File: src/rtl/dmem_pkg.sv
// Shared encodings for the data-memory access controller: request sizes,
// FSM states and byte/half lane selection for either endianness.
package dmem_pkg;

    localparam logic [1:0] SZ_BYTE = 2'b00;
    localparam logic [1:0] SZ_HALF = 2'b01;
    localparam logic [1:0] SZ_WORD = 2'b10;
    localparam logic [1:0] SZ_ILL  = 2'b11;

    typedef enum logic [2:0] {
        ST_IDLE   = 3'd0,
        ST_LOAD   = 3'd1,
        ST_STORE  = 3'd2,
        ST_RMW_RD = 3'd3,
        ST_RMW_WR = 3'd4,
        ST_RESP   = 3'd5
    } state_t;

    // Physical byte position within the 32-bit word for a byte address offset.
    function automatic logic [1:0] byte_lane(input logic [1:0] addr_lo, input logic big_endian);
        return big_endian ? ~addr_lo : addr_lo;
    endfunction

    // Physical half position (0 = bits 15:0, 1 = bits 31:16) for addr[1].
    function automatic logic half_lane(input logic addr_1, input logic big_endian);
        return big_endian ? ~addr_1 : addr_1;
    endfunction

endpackage

File: src/rtl/dmem_access_ctrl_if.sv
// Pipeline request/response handshake plus the single-port memory bus.
interface dmem_access_ctrl_if;
    logic        req_valid;
    logic        req_ready;
    logic        req_we;
    logic [1:0]  req_size;
    logic        req_unsigned;
    logic [31:0] req_addr;
    logic [31:0] req_wdata;
    logic        resp_valid;
    logic [31:0] resp_rdata;
    logic        resp_err;
    logic        mem_R_W;
    logic [31:0] mem_Addr;
    logic [31:0] mem_Data_in;
    logic [31:0] mem_Data_out;

    modport slave (
        input  req_valid, req_we, req_size, req_unsigned, req_addr, req_wdata, mem_Data_out,
        output req_ready, resp_valid, resp_rdata, resp_err, mem_R_W, mem_Addr, mem_Data_in
    );

    modport master (
        output req_valid, req_we, req_size, req_unsigned, req_addr, req_wdata, mem_Data_out,
        input  req_ready, resp_valid, resp_rdata, resp_err, mem_R_W, mem_Addr, mem_Data_in
    );
endinterface

File: src/rtl/dmem_lane_unit.sv
// Combinational lane logic: extracts and extends load data, and merges
// sub-word store data into a read word for read-modify-write.
module dmem_lane_unit
    import dmem_pkg::*;
#(
    parameter bit BIG_ENDIAN = 1'b0
) (
    input  logic [31:0] word_i,
    input  logic [1:0]  addr_lo_i,
    input  logic [1:0]  size_i,
    input  logic        unsigned_i,
    input  logic [31:0] wdata_i,
    output logic [31:0] rdata_o,
    output logic [31:0] merged_o
);

    function automatic logic [31:0] extract_ext(input logic [31:0] word, input logic [1:0] lo,
                                                input logic [1:0] size, input logic uns);
        logic [1:0]  bl;
        logic        hl;
        logic [7:0]  b;
        logic [15:0] h;
        bl = byte_lane(lo, BIG_ENDIAN);
        hl = half_lane(lo[1], BIG_ENDIAN);
        b  = word[{bl, 3'b000} +: 8];
        h  = word[{hl, 4'b0000} +: 16];
        case (size)
            SZ_BYTE: return uns ? {24'h0, b} : {{24{b[7]}}, b};
            SZ_HALF: return uns ? {16'h0, h} : {{16{h[15]}}, h};
            default: return word;
        endcase
    endfunction

    function automatic logic [31:0] merge(input logic [31:0] word, input logic [1:0] lo,
                                          input logic [1:0] size, input logic [31:0] wdata);
        logic [31:0] m;
        logic [1:0]  bl;
        logic        hl;
        bl = byte_lane(lo, BIG_ENDIAN);
        hl = half_lane(lo[1], BIG_ENDIAN);
        m  = word;
        case (size)
            SZ_BYTE: m[{bl, 3'b000} +: 8]   = wdata[7:0];
            SZ_HALF: m[{hl, 4'b0000} +: 16] = wdata[15:0];
            default: m = wdata;
        endcase
        return m;
    endfunction

    always_comb begin
        rdata_o  = extract_ext(word_i, addr_lo_i, size_i, unsigned_i);
        merged_o = merge(word_i, addr_lo_i, size_i, wdata_i);
    end

endmodule

File: src/rtl/dmem_access_ctrl.sv
// Byte-addressed load/store initiator for a word-addressed single-port memory;
// sub-word stores are read-modify-write, loads return extended lane data.
module dmem_access_ctrl
    import dmem_pkg::*;
#(
    parameter int MEM_WORDS  = 1024,
    parameter bit BIG_ENDIAN = 1'b0
) (
    input logic           clk,
    input logic           rst,
    dmem_access_ctrl_if.slave bus
);

    localparam logic [31:0] MEM_WORDS_W = 32'(MEM_WORDS);

    state_t      state_q, state_d;
    logic        we_q, we_d;
    logic [1:0]  size_q, size_d;
    logic        uns_q, uns_d;
    logic [31:0] addr_q, addr_d;
    logic [31:0] wdata_q, wdata_d;
    logic [31:0] rdata_q, rdata_d;
    logic        err_q, err_d;

    logic        accept;
    logic        req_err;
    logic [31:0] lane_rdata;
    logic [31:0] lane_merged;

    dmem_lane_unit #(.BIG_ENDIAN(BIG_ENDIAN)) u_lane (
        .word_i    (bus.mem_Data_out),
        .addr_lo_i (addr_q[1:0]),
        .size_i    (size_q),
        .unsigned_i(uns_q),
        .wdata_i   (wdata_q),
        .rdata_o   (lane_rdata),
        .merged_o  (lane_merged)
    );

    assign accept = bus.req_valid && (state_q == ST_IDLE);

    always_comb begin
        req_err = (bus.req_size == SZ_ILL)
               || ((bus.req_size == SZ_HALF) && bus.req_addr[0])
               || ((bus.req_size == SZ_WORD) && (bus.req_addr[1:0] != 2'b00))
               || ({2'b00, bus.req_addr[31:2]} >= MEM_WORDS_W);
    end

    always_ff @(posedge clk or posedge rst) begin
        if (rst) state_q <= ST_IDLE;
        else     state_q <= state_d;
    end

    always_ff @(posedge clk or posedge rst) begin
        if (rst) begin
            we_q    <= 1'b0;
            size_q  <= SZ_BYTE;
            uns_q   <= 1'b0;
            addr_q  <= '0;
            wdata_q <= '0;
            rdata_q <= '0;
            err_q   <= 1'b0;
        end else begin
            we_q    <= we_d;
            size_q  <= size_d;
            uns_q   <= uns_d;
            addr_q  <= addr_d;
            wdata_q <= wdata_d;
            rdata_q <= rdata_d;
            err_q   <= err_d;
        end
    end

    always_comb begin
        state_d = state_q;
        we_d    = we_q;
        size_d  = size_q;
        uns_d   = uns_q;
        addr_d  = addr_q;
        wdata_d = wdata_q;
        rdata_d = rdata_q;
        err_d   = err_q;
        case (state_q)
            ST_IDLE: begin
                if (accept) begin
                    we_d    = bus.req_we;
                    size_d  = bus.req_size;
                    uns_d   = bus.req_unsigned;
                    addr_d  = bus.req_addr;
                    wdata_d = bus.req_wdata;
                    rdata_d = '0;
                    err_d   = req_err;
                    if (req_err)                    state_d = ST_RESP;
                    else if (!bus.req_we)           state_d = ST_LOAD;
                    else if (bus.req_size == SZ_WORD) state_d = ST_STORE;
                    else                            state_d = ST_RMW_RD;
                end
            end
            ST_LOAD: begin
                rdata_d = lane_rdata;
                state_d = ST_RESP;
            end
            ST_STORE:  state_d = ST_RESP;
            // The merged word replaces the store data so mem_Data_in stays a plain register.
            ST_RMW_RD: begin
                wdata_d = lane_merged;
                state_d = ST_RMW_WR;
            end
            ST_RMW_WR: state_d = ST_RESP;
            ST_RESP:   state_d = ST_IDLE;
            default:   state_d = ST_IDLE;
        endcase
    end

    assign bus.req_ready   = (state_q == ST_IDLE);
    assign bus.resp_valid  = (state_q == ST_RESP);
    assign bus.resp_rdata  = rdata_q;
    assign bus.resp_err    = err_q;
    assign bus.mem_R_W     = (state_q == ST_STORE) || (state_q == ST_RMW_WR);
    assign bus.mem_Addr    = {2'b00, addr_q[31:2]};
    assign bus.mem_Data_in = wdata_q;

endmodule

File: src/flat_wrapper.sv
// flat-port wrapper written by rule: the top's interface ports become plain ports
module dmem_access_ctrl_flat import dmem_pkg::*;
#(
    parameter int MEM_WORDS  = 1024,
    parameter bit BIG_ENDIAN = 1'b0
)
  (clk, rst, bus_req_valid, bus_req_we, bus_req_size, bus_req_unsigned, bus_req_addr, bus_req_wdata, bus_mem_Data_out, bus_req_ready, bus_resp_valid, bus_resp_rdata, bus_resp_err, bus_mem_R_W, bus_mem_Addr, bus_mem_Data_in);
  dmem_access_ctrl_if bus_i ();
  input logic clk;
  input logic rst;
  input wire logic [$bits(bus_i.req_valid)-1:0] bus_req_valid;
  input wire logic [$bits(bus_i.req_we)-1:0] bus_req_we;
  input wire logic [$bits(bus_i.req_size)-1:0] bus_req_size;
  input wire logic [$bits(bus_i.req_unsigned)-1:0] bus_req_unsigned;
  input wire logic [$bits(bus_i.req_addr)-1:0] bus_req_addr;
  input wire logic [$bits(bus_i.req_wdata)-1:0] bus_req_wdata;
  input wire logic [$bits(bus_i.mem_Data_out)-1:0] bus_mem_Data_out;
  output wire logic [$bits(bus_i.req_ready)-1:0] bus_req_ready;
  output wire logic [$bits(bus_i.resp_valid)-1:0] bus_resp_valid;
  output wire logic [$bits(bus_i.resp_rdata)-1:0] bus_resp_rdata;
  output wire logic [$bits(bus_i.resp_err)-1:0] bus_resp_err;
  output wire logic [$bits(bus_i.mem_R_W)-1:0] bus_mem_R_W;
  output wire logic [$bits(bus_i.mem_Addr)-1:0] bus_mem_Addr;
  output wire logic [$bits(bus_i.mem_Data_in)-1:0] bus_mem_Data_in;
  assign bus_i.req_valid = bus_req_valid;
  assign bus_i.req_we = bus_req_we;
  assign bus_i.req_size = bus_req_size;
  assign bus_i.req_unsigned = bus_req_unsigned;
  assign bus_i.req_addr = bus_req_addr;
  assign bus_i.req_wdata = bus_req_wdata;
  assign bus_i.mem_Data_out = bus_mem_Data_out;
  assign bus_req_ready = bus_i.req_ready;
  assign bus_resp_valid = bus_i.resp_valid;
  assign bus_resp_rdata = bus_i.resp_rdata;
  assign bus_resp_err = bus_i.resp_err;
  assign bus_mem_R_W = bus_i.mem_R_W;
  assign bus_mem_Addr = bus_i.mem_Addr;
  assign bus_mem_Data_in = bus_i.mem_Data_in;
  dmem_access_ctrl #(.MEM_WORDS(MEM_WORDS), .BIG_ENDIAN(BIG_ENDIAN)) u_core (.clk(clk), .rst(rst), .bus(bus_i));
endmodule
File: config.mk
export PLATFORM = ihp-sg13g2
export DESIGN_NAME = dmem_access_ctrl_flat
export DESIGN_NICKNAME = d
export VERILOG_FILES = /design/src/rtl/dmem_pkg.sv /design/src/rtl/dmem_access_ctrl_if.sv /design/src/rtl/dmem_lane_unit.sv /design/src/rtl/dmem_access_ctrl.sv /design/src/flat_wrapper.sv
export SDC_FILE = /design/constraint.sdc
export NUM_CORES = 1
export LEC_CHECK = 0
export ABC_AREA = 1
export BUFFER_PORTS_ARGS = -buffer_cell sg13g2_buf_1
export CORE_ASPECT_RATIO = 0.6
export CORE_UTILIZATION = 50
export DETAILED_ROUTE_END_ITERATION = 7
export PLACE_DENSITY_LB_ADDON = 0.1
export SETUP_SLACK_MARGIN = 0.4
export SLEW_MARGIN = 20
export SYNTH_ARGS = -nofsm -noshare
export SYNTH_HDL_FRONTEND = slang
export SYNTH_SLANG_ARGS = --single-unit
File: constraint.sdc
create_clock -name clk -period 6.3 [get_ports clk]
set_input_delay 0.315 -clock clk [delete_from_list [all_inputs] [get_ports clk]]
set_output_delay 0.315 -clock clk [all_outputs]
set_load 0.01 [all_outputs]
# After elaboration in Yosys (flattened, before gate mapping)
# Cells that the tools add are included.
totals:
  output_inout_bits: 100
  latchBits: 0
  memories: 0
  word_cells: 58
  regBits: 103
  inputBits: 103
  rom_bits: 0
  mem_bits_rw: 0
op_classes:
  multipliers: 0
  shifts: 6
  addsub: 2
  eq_ne: 11
  n_div: 0
  n_reduce_logical: 16
  order_cmp: 1
  n_mux: 15
  bitwise_logic: 0
ops:
  columns: ["cell", "n"]
  rows:
  - ["32-bit case mux with 2 select lines", 4]
  - ["32-bit two-way mux", 4]
  - ["32-bit bitwise mux", 2]
  - ["16-bit by 7-bit variable shift with 32-bit output (first input constant)", 1]
  - ["8-bit by 7-bit variable shift with 32-bit output (first input constant)", 1]
  - ["16-bit by 7-bit variable part select with 32-bit output", 1]
  - ["32-bit by 6-bit variable part select with 16-bit output", 1]
  - ["32-bit by 6-bit variable part select with 8-bit output", 1]
  - ["8-bit by 7-bit variable part select with 32-bit output", 1]
  - ["30-bit by 11-bit greater-or-equal comparator with 1-bit output (second input constant)", 1]
  - ["5-bit negation with 7-bit output", 2]
  - ["3-bit two-way mux", 3]
  - ["3-bit case mux with 3 select lines", 1]
  - ["3-bit by 2-bit equality test with 1-bit output (second input constant)", 2]
  - ["3-bit equality test (second input constant)", 2]
  - ["2-bit nonzero test", 3]
  - ["2-bit by 1-bit equality test with 1-bit output (second input constant)", 2]
  - ["2-bit equality test (second input constant)", 2]
  - ["1-bit logical OR", 4]
  - ["2-bit AND reduction", 2]
  - ["3-bit by 1-bit equality test with 1-bit output (second input constant)", 1]
  - ["1-bit logical AND", 3]
  - ["3-bit logical NOT", 1]
  - ["3-bit != test (second input constant)", 1]
  - ["other kinds (5)", 5]

# Longest topological paths before layout
# Gate-level depths: netlist of run 1.
logic_depth:
  depth_word: 8
  mapped_depth: 12
  mapped_depth_nobuf: 9

# By module
# Synthesis of run 1 repeated with hierarchy kept, for this count alone.
unflattened:
  cells_unflattened: 756
  hier_area_um2: 10740.6
by_module_without_submodules:
  columns: ["mod", "area_each_um2", "seq_area_each_um2", "cells_each", "n_inst"]
  rows:
  - ["dmem_access_ctrl", 8297.3, 5045.8, 474, 1]
  - ["dmem_lane_unit", 2443.3, 0.0, 282, 1]

# Worst setup path before layout of run 1
# OpenSTA, ideal clock, no wires.
synth_timing:
  kind: "in2reg"
  startpoint: "input port bus_req_valid"
  endpoint: "register u_core.wdata_q[10] (netlist: u_core.bus.mem_Data_in[10])"
  setup_time_ns: 0.122
  stages: 6
  required_ns: 6.178
  arrival_ns: 0.910
  path_buffers: 1
  slack_ns: 5.268
  cell_sequence: "inv_1 > a21oi_1 > nand2_2 > nor2_1 > buf_2 > mux2_1"
synth_between:
  elab_chain_len: 3
synth_rtl:
  columns: ["element", "line_no", "text"]
  rows:
  - ["start: declaration", "flat_wrapper.sv:11", "input wire logic [$bits(bus_i.req_valid)-1:0] bus_req_valid;"]
  - ["1-bit logical AND", "dmem_access_ctrl.sv:40", "assign accept = bus.req_valid && (state_q == ST_IDLE);"]
  - ["2-bit by 1-bit != test with 1-bit output (no source line)", null, null]
  - ["3-bit AND reduction (no source line)", null, null]
  - ["end signal: assignment", "dmem_access_ctrl.sv:68", "wdata_q <= wdata_d;"]
  - ["end: declaration", "dmem_access_ctrl.sv:21", "logic [31:0] wdata_q, wdata_d;"]
# Every way passes these cells.
# A chain may end at the register's enable or synchronous reset.

# Worst setup path in the final report of run 1
layout_timing:
  startpoint: "register u_core.state_q[2]"
  endpoint: "register u_core.wdata_q[4] (netlist: u_core.bus.mem_Data_in[4])"
layout_between:
  elab_chain_len: 4
  word_cells_on_any_way: 8
  cone_classes: "3 x eq/ne; 1 x mux; 4 x reduce/logical"
layout_rtl:
  columns: ["element", "line_no", "text"]
  rows:
  - ["start: declaration", "dmem_access_ctrl.sv:16", "state_t state_q, state_d;"]
  - ["start signal: assignment", "dmem_access_ctrl.sv:51", "else state_q <= state_d;"]
  - ["3-bit logical NOT", "dmem_access_ctrl.sv:40, dmem_access_ctrl.sv:83", null]
  - ["1-bit logical AND", "dmem_access_ctrl.sv:40", null]
  - ["2-bit by 1-bit != test with 1-bit output (no source line)", null, null]
  - ["3-bit AND reduction (no source line)", null, null]
# Several ways; a longest one is shown, not always the timed one.

==> flow_summary.json, run 1 <==
{
  "cts.sinks": 103,
  "synth_comb_area_leader": "simple AND/OR/NAND/NOR gates",
  "hold_path.class": "input pin to flop",
  "core_um2": 20500,
  "endpoint": "u_core.bus.mem_Data_in[4]",
  "initialDrtViolationCount": 300,
  "die_area_um2": 32800,
  "rows": 29,
  "synth-compound-area-share_pct": 10.7,
  "fill_cells": 1142,
  "crit_path_start_kind": "flop",
  "period_share_pct": 27.5,
  "drv_cap": 0,
  "overflow": 0,
  "nets": 1056,
  "grt_pass1_wl_um": 41000,
  "drv_fanout": 1,
  "postSynthCellCount": 743,
  "synth_area_um2": 10500,
  "endpoint_kind": "flop",
  "skew_ns": 0.00834,
  "yosysUniqueCellTypes": 26,
  "track_usage_pct": 11.1,
  "yosysSeqAreaShare_pct": 47.8,
  "synth_mux_area_share_pct": 4.82,
  "final_hold_viol_count": 0,
  "slowest_delay_ns": 0.26,
  "worst_slew_pin_slew_ns": 0.307,
  "drt.antenna.violating_nets": 0,
  "cts.clk_slew.worst_paths_ns": 0.03,
  "cts_hold_buf": 0,
  "gp_congestion": 0.569,
  "r2r-start": "u_core.state_q[2]",
  "postLayoutCoreUtil_pct": 61.1,
  "yosys.area_share.xor_xnor_pct": 0,
  "postCtsSetupRepairBufs": 0,
  "io_buffers": 200,
  "path_cells": "inv_2 > nand3_1 > buf_1 > buf_1 > buf_1 > buf_1 > buf_1 > mux2_1 > nand2_1 > o21ai_1",
  "start_util_pct": 51.4,
  "grt_max_degree": 17,
  "hold_slack_ns": 0.191,
  "tap_cells": 0,
  "vias": 5555,
  "fin_tns_setup_ns": 0,
  "crit_fanout": 8,
  "final_common_cell": "buf_1",
  "clock_latency_ns": 0.30,
  "synth_top_area_cell": "dfrbpq_1",
  "cts-resized-gates": 0,
  "critPathLaunch": "u_core.state_q[2]",
  "power_uw": 2830,
  "outcome": "finished with violations",
  "syn_area_per_cell_um2": 14.2,
  "fp.dieH_um": 148,
  "period_minus_slack_ns": 1.73,
  "worstPathRequired_ns": 6.48,
  "rr_endpoint": "u_core.bus.mem_Data_in[4]",
  "r2r_slack_ns": 4.57,
  "setup_violations": 0,
  "drcViolationCount": 0,
  "hpwlAfterDp_um": 23200,
  "violations": "max-fanout violations",
  "power_density_nw_per_um2": 226,
  "cts_root_buf": "buf_8",
  "h-tree-depth": 4,
  "synth.area.top_cells": "dfrbpq_1 48%, nand2_1 16%, o21ai_1 5.9%",
  "multi_input_area_um2": 4350,
  "totalWireLength_um": 27600,
  "numCtsBuffers": 17,
  "ios": 203,
  "fmax_mhz": 577,
  "yosysWarnings": 1,
  "dr.pass1.iters": 5,
  "vias_per_cell": 5.79,
  "n_antenna_cell": 0,
  "p_leak_uw": 0.560,
  "wire_per_inst_um": 28.7,
  "final_cell_mix": "263 x buf_1, 235 x nand2_1, 103 x dfrbpq_1, 79 x inv_1, 69 x o21ai_1",
  "slew_violations": 0,
  "ff2ff_path_depth": 10,
  "antenna_found_initial": 0,
  "arrival_ns": 1.91,
  "clk_path_buf_depth": 2,
  "synthToLayoutAreaGrowth_pct": 18.8,
  "relSlewSlack_pct": 87.8,
  "drive_above_1_share_pct": 3.85,
  "synth_seq_cells": 103,
  "crit_top_cell": "buf_1",
  "cts_tree": "built",
  "yosys.area.top_type_share_pct": 47.8,
  "critical_path_class": "flop to flop",
  "register_area_um2": 5050,
  "synth_simple_gate_area_share_pct": 25.8,
  "ir_worst_vdd_v": 0.00559,
  "grt_pass1_vias": 5898,
  "die_w_um": 223,
  "slowest_stage": "dfrbpq_1",
  "rsz0062_at_grt": "no"
}
cell families after synthesis:
logic type | after synthesis
other cells | 1
flops | 103
simple gates | 346
mux | 28
buf+inv | 146
compound gates | 119
metrics by stage:
step / std cells / instance area (um^2) / setup WS [ns]
after floorplan: 744 / 10600 / 4.01
after global placement: 934 / 11700 / 4.69
after detailed placement: 934 / 11700 / 4.60
after CTS: 960 / 12500 / 4.57
after global routing: 960 / 12500 / 4.44
final: 960 / 12500 / 4.57
registers in the layout (all words and copies together), names as in the netlist:
signal                  flops
u_core.addr_q              32
u_core.uns_q                1
u_core.state_q              3
u_core.size_q               2
u_core.bus.resp_rdata      32
u_core.bus.mem_Data_in     32
u_core.bus.resp_err         1
critical path: cells and delay by family, from the launching register on:
family / cells / cell delay [ns]
compound gates: 1 / 0.05
buf+inv: 6 / 0.99
flops: 1 / 0.26
mux: 1 / 0.20
simple gates: 2 / 0.13
Yosys cell counts:
library cell and instances:
buf_2 14, a221oi_1 1, tielo 1, buf_8 6, o21ai_1 69, nor4_1 4
a21oi_2 1, nand2_2 8, a21oi_1 29, inv_4 2, nor3_2 2, mux2_1 28
nand2_1 235, nand4_1 3, a22oi_1 19, buf_1 42, inv_2 1, nor2_1 26
nand2b_1 4, nor2b_1 2, nor3_1 7, nand3_1 49, nor2_2 6, inv_1 70
buf_4 11, dfrbpq_1 103
power breakdown:
group,internal (uW),total [uW],switching [uW]
registers,1280,1400,121
logic,317,850,532
clock network,384,580,195
final cells by class:
type                       instances  share of cell area (%)
clock buffer                      17                    5.98
clock inverter                     9                   0.391
inverter                          73                    3.27
multi-input combinational        493                    34.7
sequential                       103                    40.3
tie                                2                   0.116
timing repair buffer             263                    15.2
worst min path at each step:
stage                                    from                   to  slack (ns)  cells after the start
after floorplan             u_core.addr_q[12]    u_core.addr_q[12]        0.27                      2
after global placement    u_core.bus.resp_err  u_core.bus.resp_err        0.27                      2
after detailed placement    u_core.addr_q[17]    u_core.addr_q[17]        0.28                      2
after CTS                          bus_req_we    u_core.state_q[1]        0.18                      3
after global routing          bus_req_addr[9]     u_core.addr_q[9]        0.18                      2
final                              bus_req_we    u_core.state_q[1]        0.19                      3
routing by layer:
layer	track usage [%]	routed length, um
Metal2	24.4	12900
Metal3	20.3	13800
Metal4	0.0134	698
Metal5	0.0968	105
Power figures use the tool's default switching activity.
==> run 2, diff against run 1 <==
--- a/config.mk
+++ b/config.mk
@@ -5,10 +5,10 @@
 export SDC_FILE = /design/constraint.sdc
 export NUM_CORES = 1
 export LEC_CHECK = 0
-export ABC_AREA = 1
+export ABC_AREA = 0
 export BUFFER_PORTS_ARGS = -buffer_cell sg13g2_buf_1
 export CORE_ASPECT_RATIO = 0.6
-export CORE_UTILIZATION = 50
+export CORE_UTILIZATION = 47
 export DETAILED_ROUTE_END_ITERATION = 7
 export PLACE_DENSITY_LB_ADDON = 0.1
 export SETUP_SLACK_MARGIN = 0.4
==> constraint.sdc (replaced) <==
create_clock -name clk -period 1.4 [get_ports clk]
set_input_delay 0.07 -clock clk [delete_from_list [all_inputs] [get_ports clk]]
set_output_delay 0.07 -clock clk [all_outputs]
set_load 0.01 [all_outputs]
==> run 2 against run 1 <==
  * The run still ends with max-fanout violations unresolved
  * Critical path depth shrank 2
  * Cell area rose by 13%
  * Hold slack lost 0.18 ns
  * Largest power group unchanged
  * Final cell count decreased by 8.6%
  * Non-clock buffer count up 113
  * Register-to-register slack worse by 4.3 ns
  * Global-route usage up 0.20 points
  * Sequential power increased to 4.6 times the previous value
  * Critical path type unchanged
  * Core utilization is 7.9 points higher
  * Highest routed layer unchanged
  * First-iteration DRC count grew 17%
  * Sequential share of layout area fell by 4.5 points
==> flow_summary.json, run 2 <==
{
  "arrival_ns": 1.29,
  "tap_cells": 0,
  "n_antenna_cell": 0,
  "violations": "max-fanout violations",
  "drcViolationCount": 0,
  "yosysSeqAreaShare_pct": 50.7,
  "gp_congestion": 0.536,
  "slowest_delay_ns": 0.21,
  "ios": 203,
  "power_density_nw_per_um2": 987,
  "overflow": 0,
  "clk_path_buf_depth": 2,
  "drv_fanout": 1,
  "die_w_um": 223,
  "clock_latency_ns": 0.30,
  "outcome": "finished with violations",
  "synth_seq_cells": 103,
  "p_clk_share_pct": 18.8,
  "fin_area_um2": 14100,
  "cts.sinks": 103,
  "nets": 973,
  "vias": 5379,
  "final_common_cell": "buf_1",
  "p_int_uw": 10000,
  "drive_above_1_share_pct": 17.1,
  "skew_ns": 0.00869,
  "ir_worst_vdd_v": 0.0204,
  "seq_power_share_pct": 46.3,
  "grt_pass1_wl_um": 41600,
  "worstPathRequired_ns": 1.58,
  "drt.antenna.violating_nets": 0,
  "synthToLayoutAreaGrowth_pct": 42.3,
  "initialDrtViolationCount": 350,
  "grt_pass1_vias": 5543,
  "synth_area_um2": 9940,
  "placed_area_um2": 11200,
  "critical_path_class": "flop to flop",
  "worst_slew_pin_slew_ns": 0.258,
  "power_uw": 14000,
  "switching_share_pct": 28.2,
  "grt_max_degree": 17,
  "setup_violations": 0,
  "wl_metal3_um": 13400,
  "yosysUniqueCellTypes": 31,
  "fin_tns_setup_ns": 0,
  "rsz0062_at_grt": "yes",
  "synth.most_common_cell": "dfrbpq_1",
  "drv_cap": 0,
  "hold_path.class": "input pin to flop",
  "synthFlopType": "dfrbpq_1",
  "cts_root_buf": "buf_8",
  "p_leak_uw": 0.523,
  "period_share_pct": 79.7,
  "dr.pass1.iters": 4,
  "fmax_mhz": 897,
  "synth_top_area_cell": "dfrbpq_1",
  "fp.dieH_um": 148,
  "die_area_um2": 32900,
  "syn_area_per_cell_um2": 18.0,
  "crit_path_start_kind": "flop",
  "rows": 29,
  "totalWireLength_um": 28700,
  "start_util_pct": 48.5,
  "r2r_slack_ns": 0.28,
  "metal4WireLength_um": 1020,
  "instances_no_fill": 877,
  "slew_violations": 0,
  "yosysWarnings": 1,
  "core_um2": 20500,
  "h-tree-depth": 4,
  "cpLargestDelayFamily": "buffers and inverters",
  "endpoint_kind": "flop",
  "track_usage_pct": 11.3,
  "yosys.area.top_type_share_pct": 50.7,
  "synth.area.top_cells": "dfrbpq_1 51%, mux2_1 11%, o21ai_1 5.0%",
  "crit_fanout": 8,
  "ys_top_cells_by_count": "103 x dfrbpq_1, 59 x mux2_1, 55 x o21ai_1",
  "switchingPower_uw": 3940,
  "antenna_found_initial": 0,
  "final_hold_viol_count": 0,
  "path_cells": "buf_2 > nor2_2 > nand2_2 > a221oi_1 > buf_2 > buf_8 > nor2_2 > a21oi_1",
  "pwr-share-comb_pct": 35.0,
  "slowest_stage": "dfrbpq_2",
  "postSynthCellCount": 554,
  "worst-path-buf-inv": 3,
  "cts_tree": "built",
  "period_minus_slack_ns": 1.12,
  "io_buffers": 200,
  "wire_per_inst_um": 32.7,
  "dp.cells": 753,
  "relSlewSlack_pct": 89.7,
  "vias_per_cell": 6.13,
  "hpwlAfterDp_um": 22000,
  "final_cell_mix": "261 x buf_1, 96 x dfrbpq_1, 59 x mux2_1, 55 x o21ai_1, 49 x dlygate4sd3_1",
  "numCtsBuffers": 17,
  "cts.clk_slew.worst_paths_ns": 0.03,
  "wl_metal2_um": 14200
}
## run 2: routing by layer
metal / track usage [%] / vias up / share of wire [%]
Metal1: - / 2680 / -
Metal2: 26.2 / 2500 / 50
Metal3: 19.6 / 193 / 47
Metal4: 0.174 / 6 / 3.6
Metal5: 0 / - / 0.23
## run 2: worst reg2reg max path: cells and delay by family, from the launching register on
family | cells | stage delay (ns)
buffers and inverters | 3 | 0.36
AOI/OAI and AO/OA | 2 | 0.25
DFF | 1 | 0.21
and+or+nand+nor | 3 | 0.17
## run 2: through the flow
stage               worst slack [ns]  hold WS [ns]  util (%)
floorplan                      0.339         0.157         -
global placement               0.218         0.234      54.8
detailed placement             0.163         0.250      54.8
CTS                            0.316      0.000434      66.7
global route                   0.222       0.00303      68.9
finish                         0.285        0.0122      68.9
## run 2: layout make-up
| cell class | count | area (um^2) |
|---|---|---|
| clock buffer | 17 | 749 |
| clock inverter | 9 | 49.0 |
| fill | 965 | 6370 |
| inverter | 18 | 105 |
| multi-input combinational | 352 | 4150 |
| sequential | 103 | 5060 |
| tie | 2 | 14.5 |
| timing repair buffer | 376 | 4020 |
## run 2: cell families after synthesis
family                 synth area share (%)
other                                0.0730
and+or+nand+nor                        12.5
AOI/OAI and AO/OA                      16.8
buffers and inverters                  9.16
DFF                                    50.7
muxes                                  10.8
## run 2: worst paths after layout
path	start	to	depth (start not counted)
max in group asynchronous	rst	u_core.bus.resp_rdata[27]	4
worst min-delay path	bus_req_size[1]	u_core.size_q[1]	2
worst max register to register	u_core.state_q[0]	u_core.bus.mem_Data_in[11]	8
worst max-delay path	u_core.state_q[0]	u_core.bus.mem_Data_in[11]	8
min in group asynchronous	rst	u_core.addr_q[1]	3
worst min register to register	u_core.bus.mem_Data_in[27]	u_core.bus.mem_Data_in[27]	2
## run 2: timing repair
| item | CTS | global route |
|---|---|---|
| pin swaps | 43 | 16 |
| endpoints found under the hold margin | 46 | 3 |
| endpoints found under the setup margin | 101 | 105 |
| hold buffers | 46 | 3 |
| resized for setup | 107 | 47 |
| setup buffers | 37 | 12 |
## run 2: power groups by stage
stage	combinational, uW	clock, uW	sequential [uW]
5_1_grt	5270	2770	6580
4_1_cts	4500	2660	6430
6_report	4880	2620	6460
2_1_floorplan	2560	0	6390
3_5_place_dp	3800	0	6430
3_3_place_gp	3710	0	6420
==> run 3, diff against run 2 <==
==> constraint.sdc (replaced) <==
create_clock -name clk -period 1 [get_ports clk]
set_input_delay 0.05 -clock clk [delete_from_list [all_inputs] [get_ports clk]]
set_output_delay 0.05 -clock clk [all_outputs]
set_load 0.01 [all_outputs]
==> run 3 against run 2 <==
  * The flow finishes with violations (max-fanout violations, negative setup slack)
  * Critical endpoint is now u_core.bus.resp_rdata[17]
  * Die area did not move
  * Final cell count rose by 17%
  * Sequential cell count did not move
  * Cell area rose by 16%
  * Register-to-register slack got worse by 0.39 ns
  * Non-clock buffer count rose by 145
  * Total power rose by 65%
  * Core utilization rose by 11 points
==> flow_summary.json, run 3 (synthesis gave the netlist of run 2 again) <==
{
  "drcViolationCount": 0,
  "path_cells": "buf_2 > nor2_2 > and2_2 > and2_2 > buf_2 > a22oi_1 > nand2_2",
  "period_share_pct": 111,
  "dr.pass1.iters": 5,
  "placed_area_um2": 12100,
  "crit_fanout": 6,
  "slew_violations": 0,
  "outcome": "finished with violations",
  "final_common_cell": "buf_1",
  "initialDrtViolationCount": 435,
  "die_area_um2": 32900,
  "power_density_nw_per_um2": 1410,
  "synthToLayoutAreaGrowth_pct": 64.9,
  "drv_fanout": 1,
  "n_antenna_cell": 0,
  "register_area_um2": 5140,
  "totalWireLength_um": 33000,
  "hpwlAfterDp_um": 23600,
  "instances_no_fill": 1028,
  "die_w_um": 223,
  "wl_metal2_um": 16700,
  "hold_slack_ns": 0.00879,
  "layout_setup_ws_ns": -0.109,
  "final_hold_viol_count": 0,
  "fp.dieH_um": 148,
  "overflow": 0,
  "grt_max_degree": 17,
  "maxUsedRoutingLayer": "Metal5",
  "fin_tns_setup_ns": -4.37,
  "start_util_pct": 48.5,
  "ff2ff_path_depth": 7,
  "worstHoldStart": "bus_req_wdata[9]",
  "track_usage_pct": 12.7,
  "worstPathRequired_ns": 1.18,
  "postLayoutCoreUtil_pct": 79.9,
  "worst-path-buf-inv": 2,
  "arrival_ns": 1.29,
  "period_minus_slack_ns": 1.11,
  "metal4WireLength_um": 1680,
  "fmax_mhz": 901,
  "critical_path_class": "flop to flop",
  "dp.cells": 814,
  "core_um2": 20500,
  "nets": 1118,
  "ios": 203,
  "antenna_found_initial": 0,
  "cpLargestDelayFamily": "simple AND/OR/NAND/NOR gates",
  "fin_area_um2": 16400,
  "endpoint_kind": "flop",
  "wl_metal3_um": 14500,
  "drv_cap": 0,
  "rsz0062_at_grt": "yes",
  "final_cell_mix": "285 x buf_1, 92 x buf_2, 82 x buf_8, 59 x mux2_1, 55 x o21ai_1",
  "cp.depth": 7,
  "violations": "max-fanout violations, negative setup slack",
  "setup_violations": 96,
  "clk_path_buf_depth": 2,
  "slowest_stage": "dfrbpq_2",
  "tap_cells": 0,
  "h-tree-depth": 4,
  "r2r-start": "u_core.state_q[1]",
  "p_leak_uw": 0.443,
  "cts_tree": "built",
  "multi_input_area_um2": 4200,
  "drive_above_1_share_pct": 32.2,
  "critPathLaunch": "u_core.state_q[1]",
  "skew_ns": 0.00611,
  "cts_root_buf": "buf_8",
  "io_buffers": 200,
  "wire_per_inst_um": 32.1,
  "worst_slew_pin_slew_ns": 0.276,
  "grt_pass1_vias": 6238,
  "holdPathStages": 3,
  "crit_path_start_kind": "flop",
  "cts.sinks": 103,
  "drt.antenna.violating_nets": 0,
  "clock_latency_ns": 0.30,
  "fill_cells": 788,
  "relSlewSlack_pct": 89.0,
  "gp_congestion": 0.538,
  "rows": 29,
  "vias": 6198,
  "numCtsBuffers": 17,
  "slowest_delay_ns": 0.21,
  "hold_path.class": "input pin to flop",
  "cts.clk_slew.worst_paths_ns": 0.03,
  "ir_worst_vdd_v": 0.0273,
  "grt_pass1_wl_um": 46700,
  "vias_per_cell": 6.03
}
==> run 3: tightest hold or removal path, delay by kind of cell <==
| family | cells | cell delay, ns |
|---|---|---|
| compound gates | 2 | 0.14 |
| buf+inv | 1 | 0.05 |
==> run 3: stage by stage <==
stage / setup slack, ns / total power [uW]
2_1_floorplan: -0.0608 / 13000
3_3_place_gp: -0.0621 / 14900
3_5_place_dp: -0.142 / 15100
4_1_cts: -0.0645 / 21600
5_1_grt: -0.149 / 24000
6_report: -0.109 / 23000
==> run 3: cell type report <==
class | count | share of cell area (%)
clock inverter | 9 | 0.299
multi-input combinational | 352 | 25.6
tie | 2 | 0.0885
inverter | 18 | 0.752
sequential | 103 | 31.4
clock buffer | 23 | 4.83
timing repair buffer | 521 | 37.1
==> run 3: worst paths after layout <==
| path | endpoint | slack, ns |
|---|---|---|
| worst max-delay path | u_core.bus.resp_rdata[17] | -0.11 |
| worst min-delay path | u_core.bus.mem_Data_in[9] | 0.009 |
| worst max register to register | u_core.bus.resp_rdata[17] | -0.11 |
| worst min register to register | u_core.bus.mem_Data_in[17] | 0.32 |
| max in group asynchronous | u_core.addr_q[20] | 0.58 |
| min in group asynchronous | u_core.addr_q[24] | 0.13 |
==> run 3: repair_timing <==
item	4_1_cts	5_1_grt
setup buffers	92	41
hold buffers	49	0
resized for setup	234	62
hold endpoints to repair	49	0
endpoints found under the setup margin	201	201
pin swaps	67	25
==> run 3: per-layer routing <==
metal | vias to the layer above | track usage (%)
Metal5 | - | 0.0751
Metal2 | 2919 | 30.9
Metal1 | 2981 | -
Metal4 | 16 | 0.362
Metal3 | 282 | 20.6
==> run 3: where the power goes <==
part / total [uW] / internal (uW) / switching, uW
clock network: 3800 / 2490 / 1310
registers: 9320 / 8350 / 971
logic: 9930 / 5810 / 4130
total: 23000 / 16600 / 6410
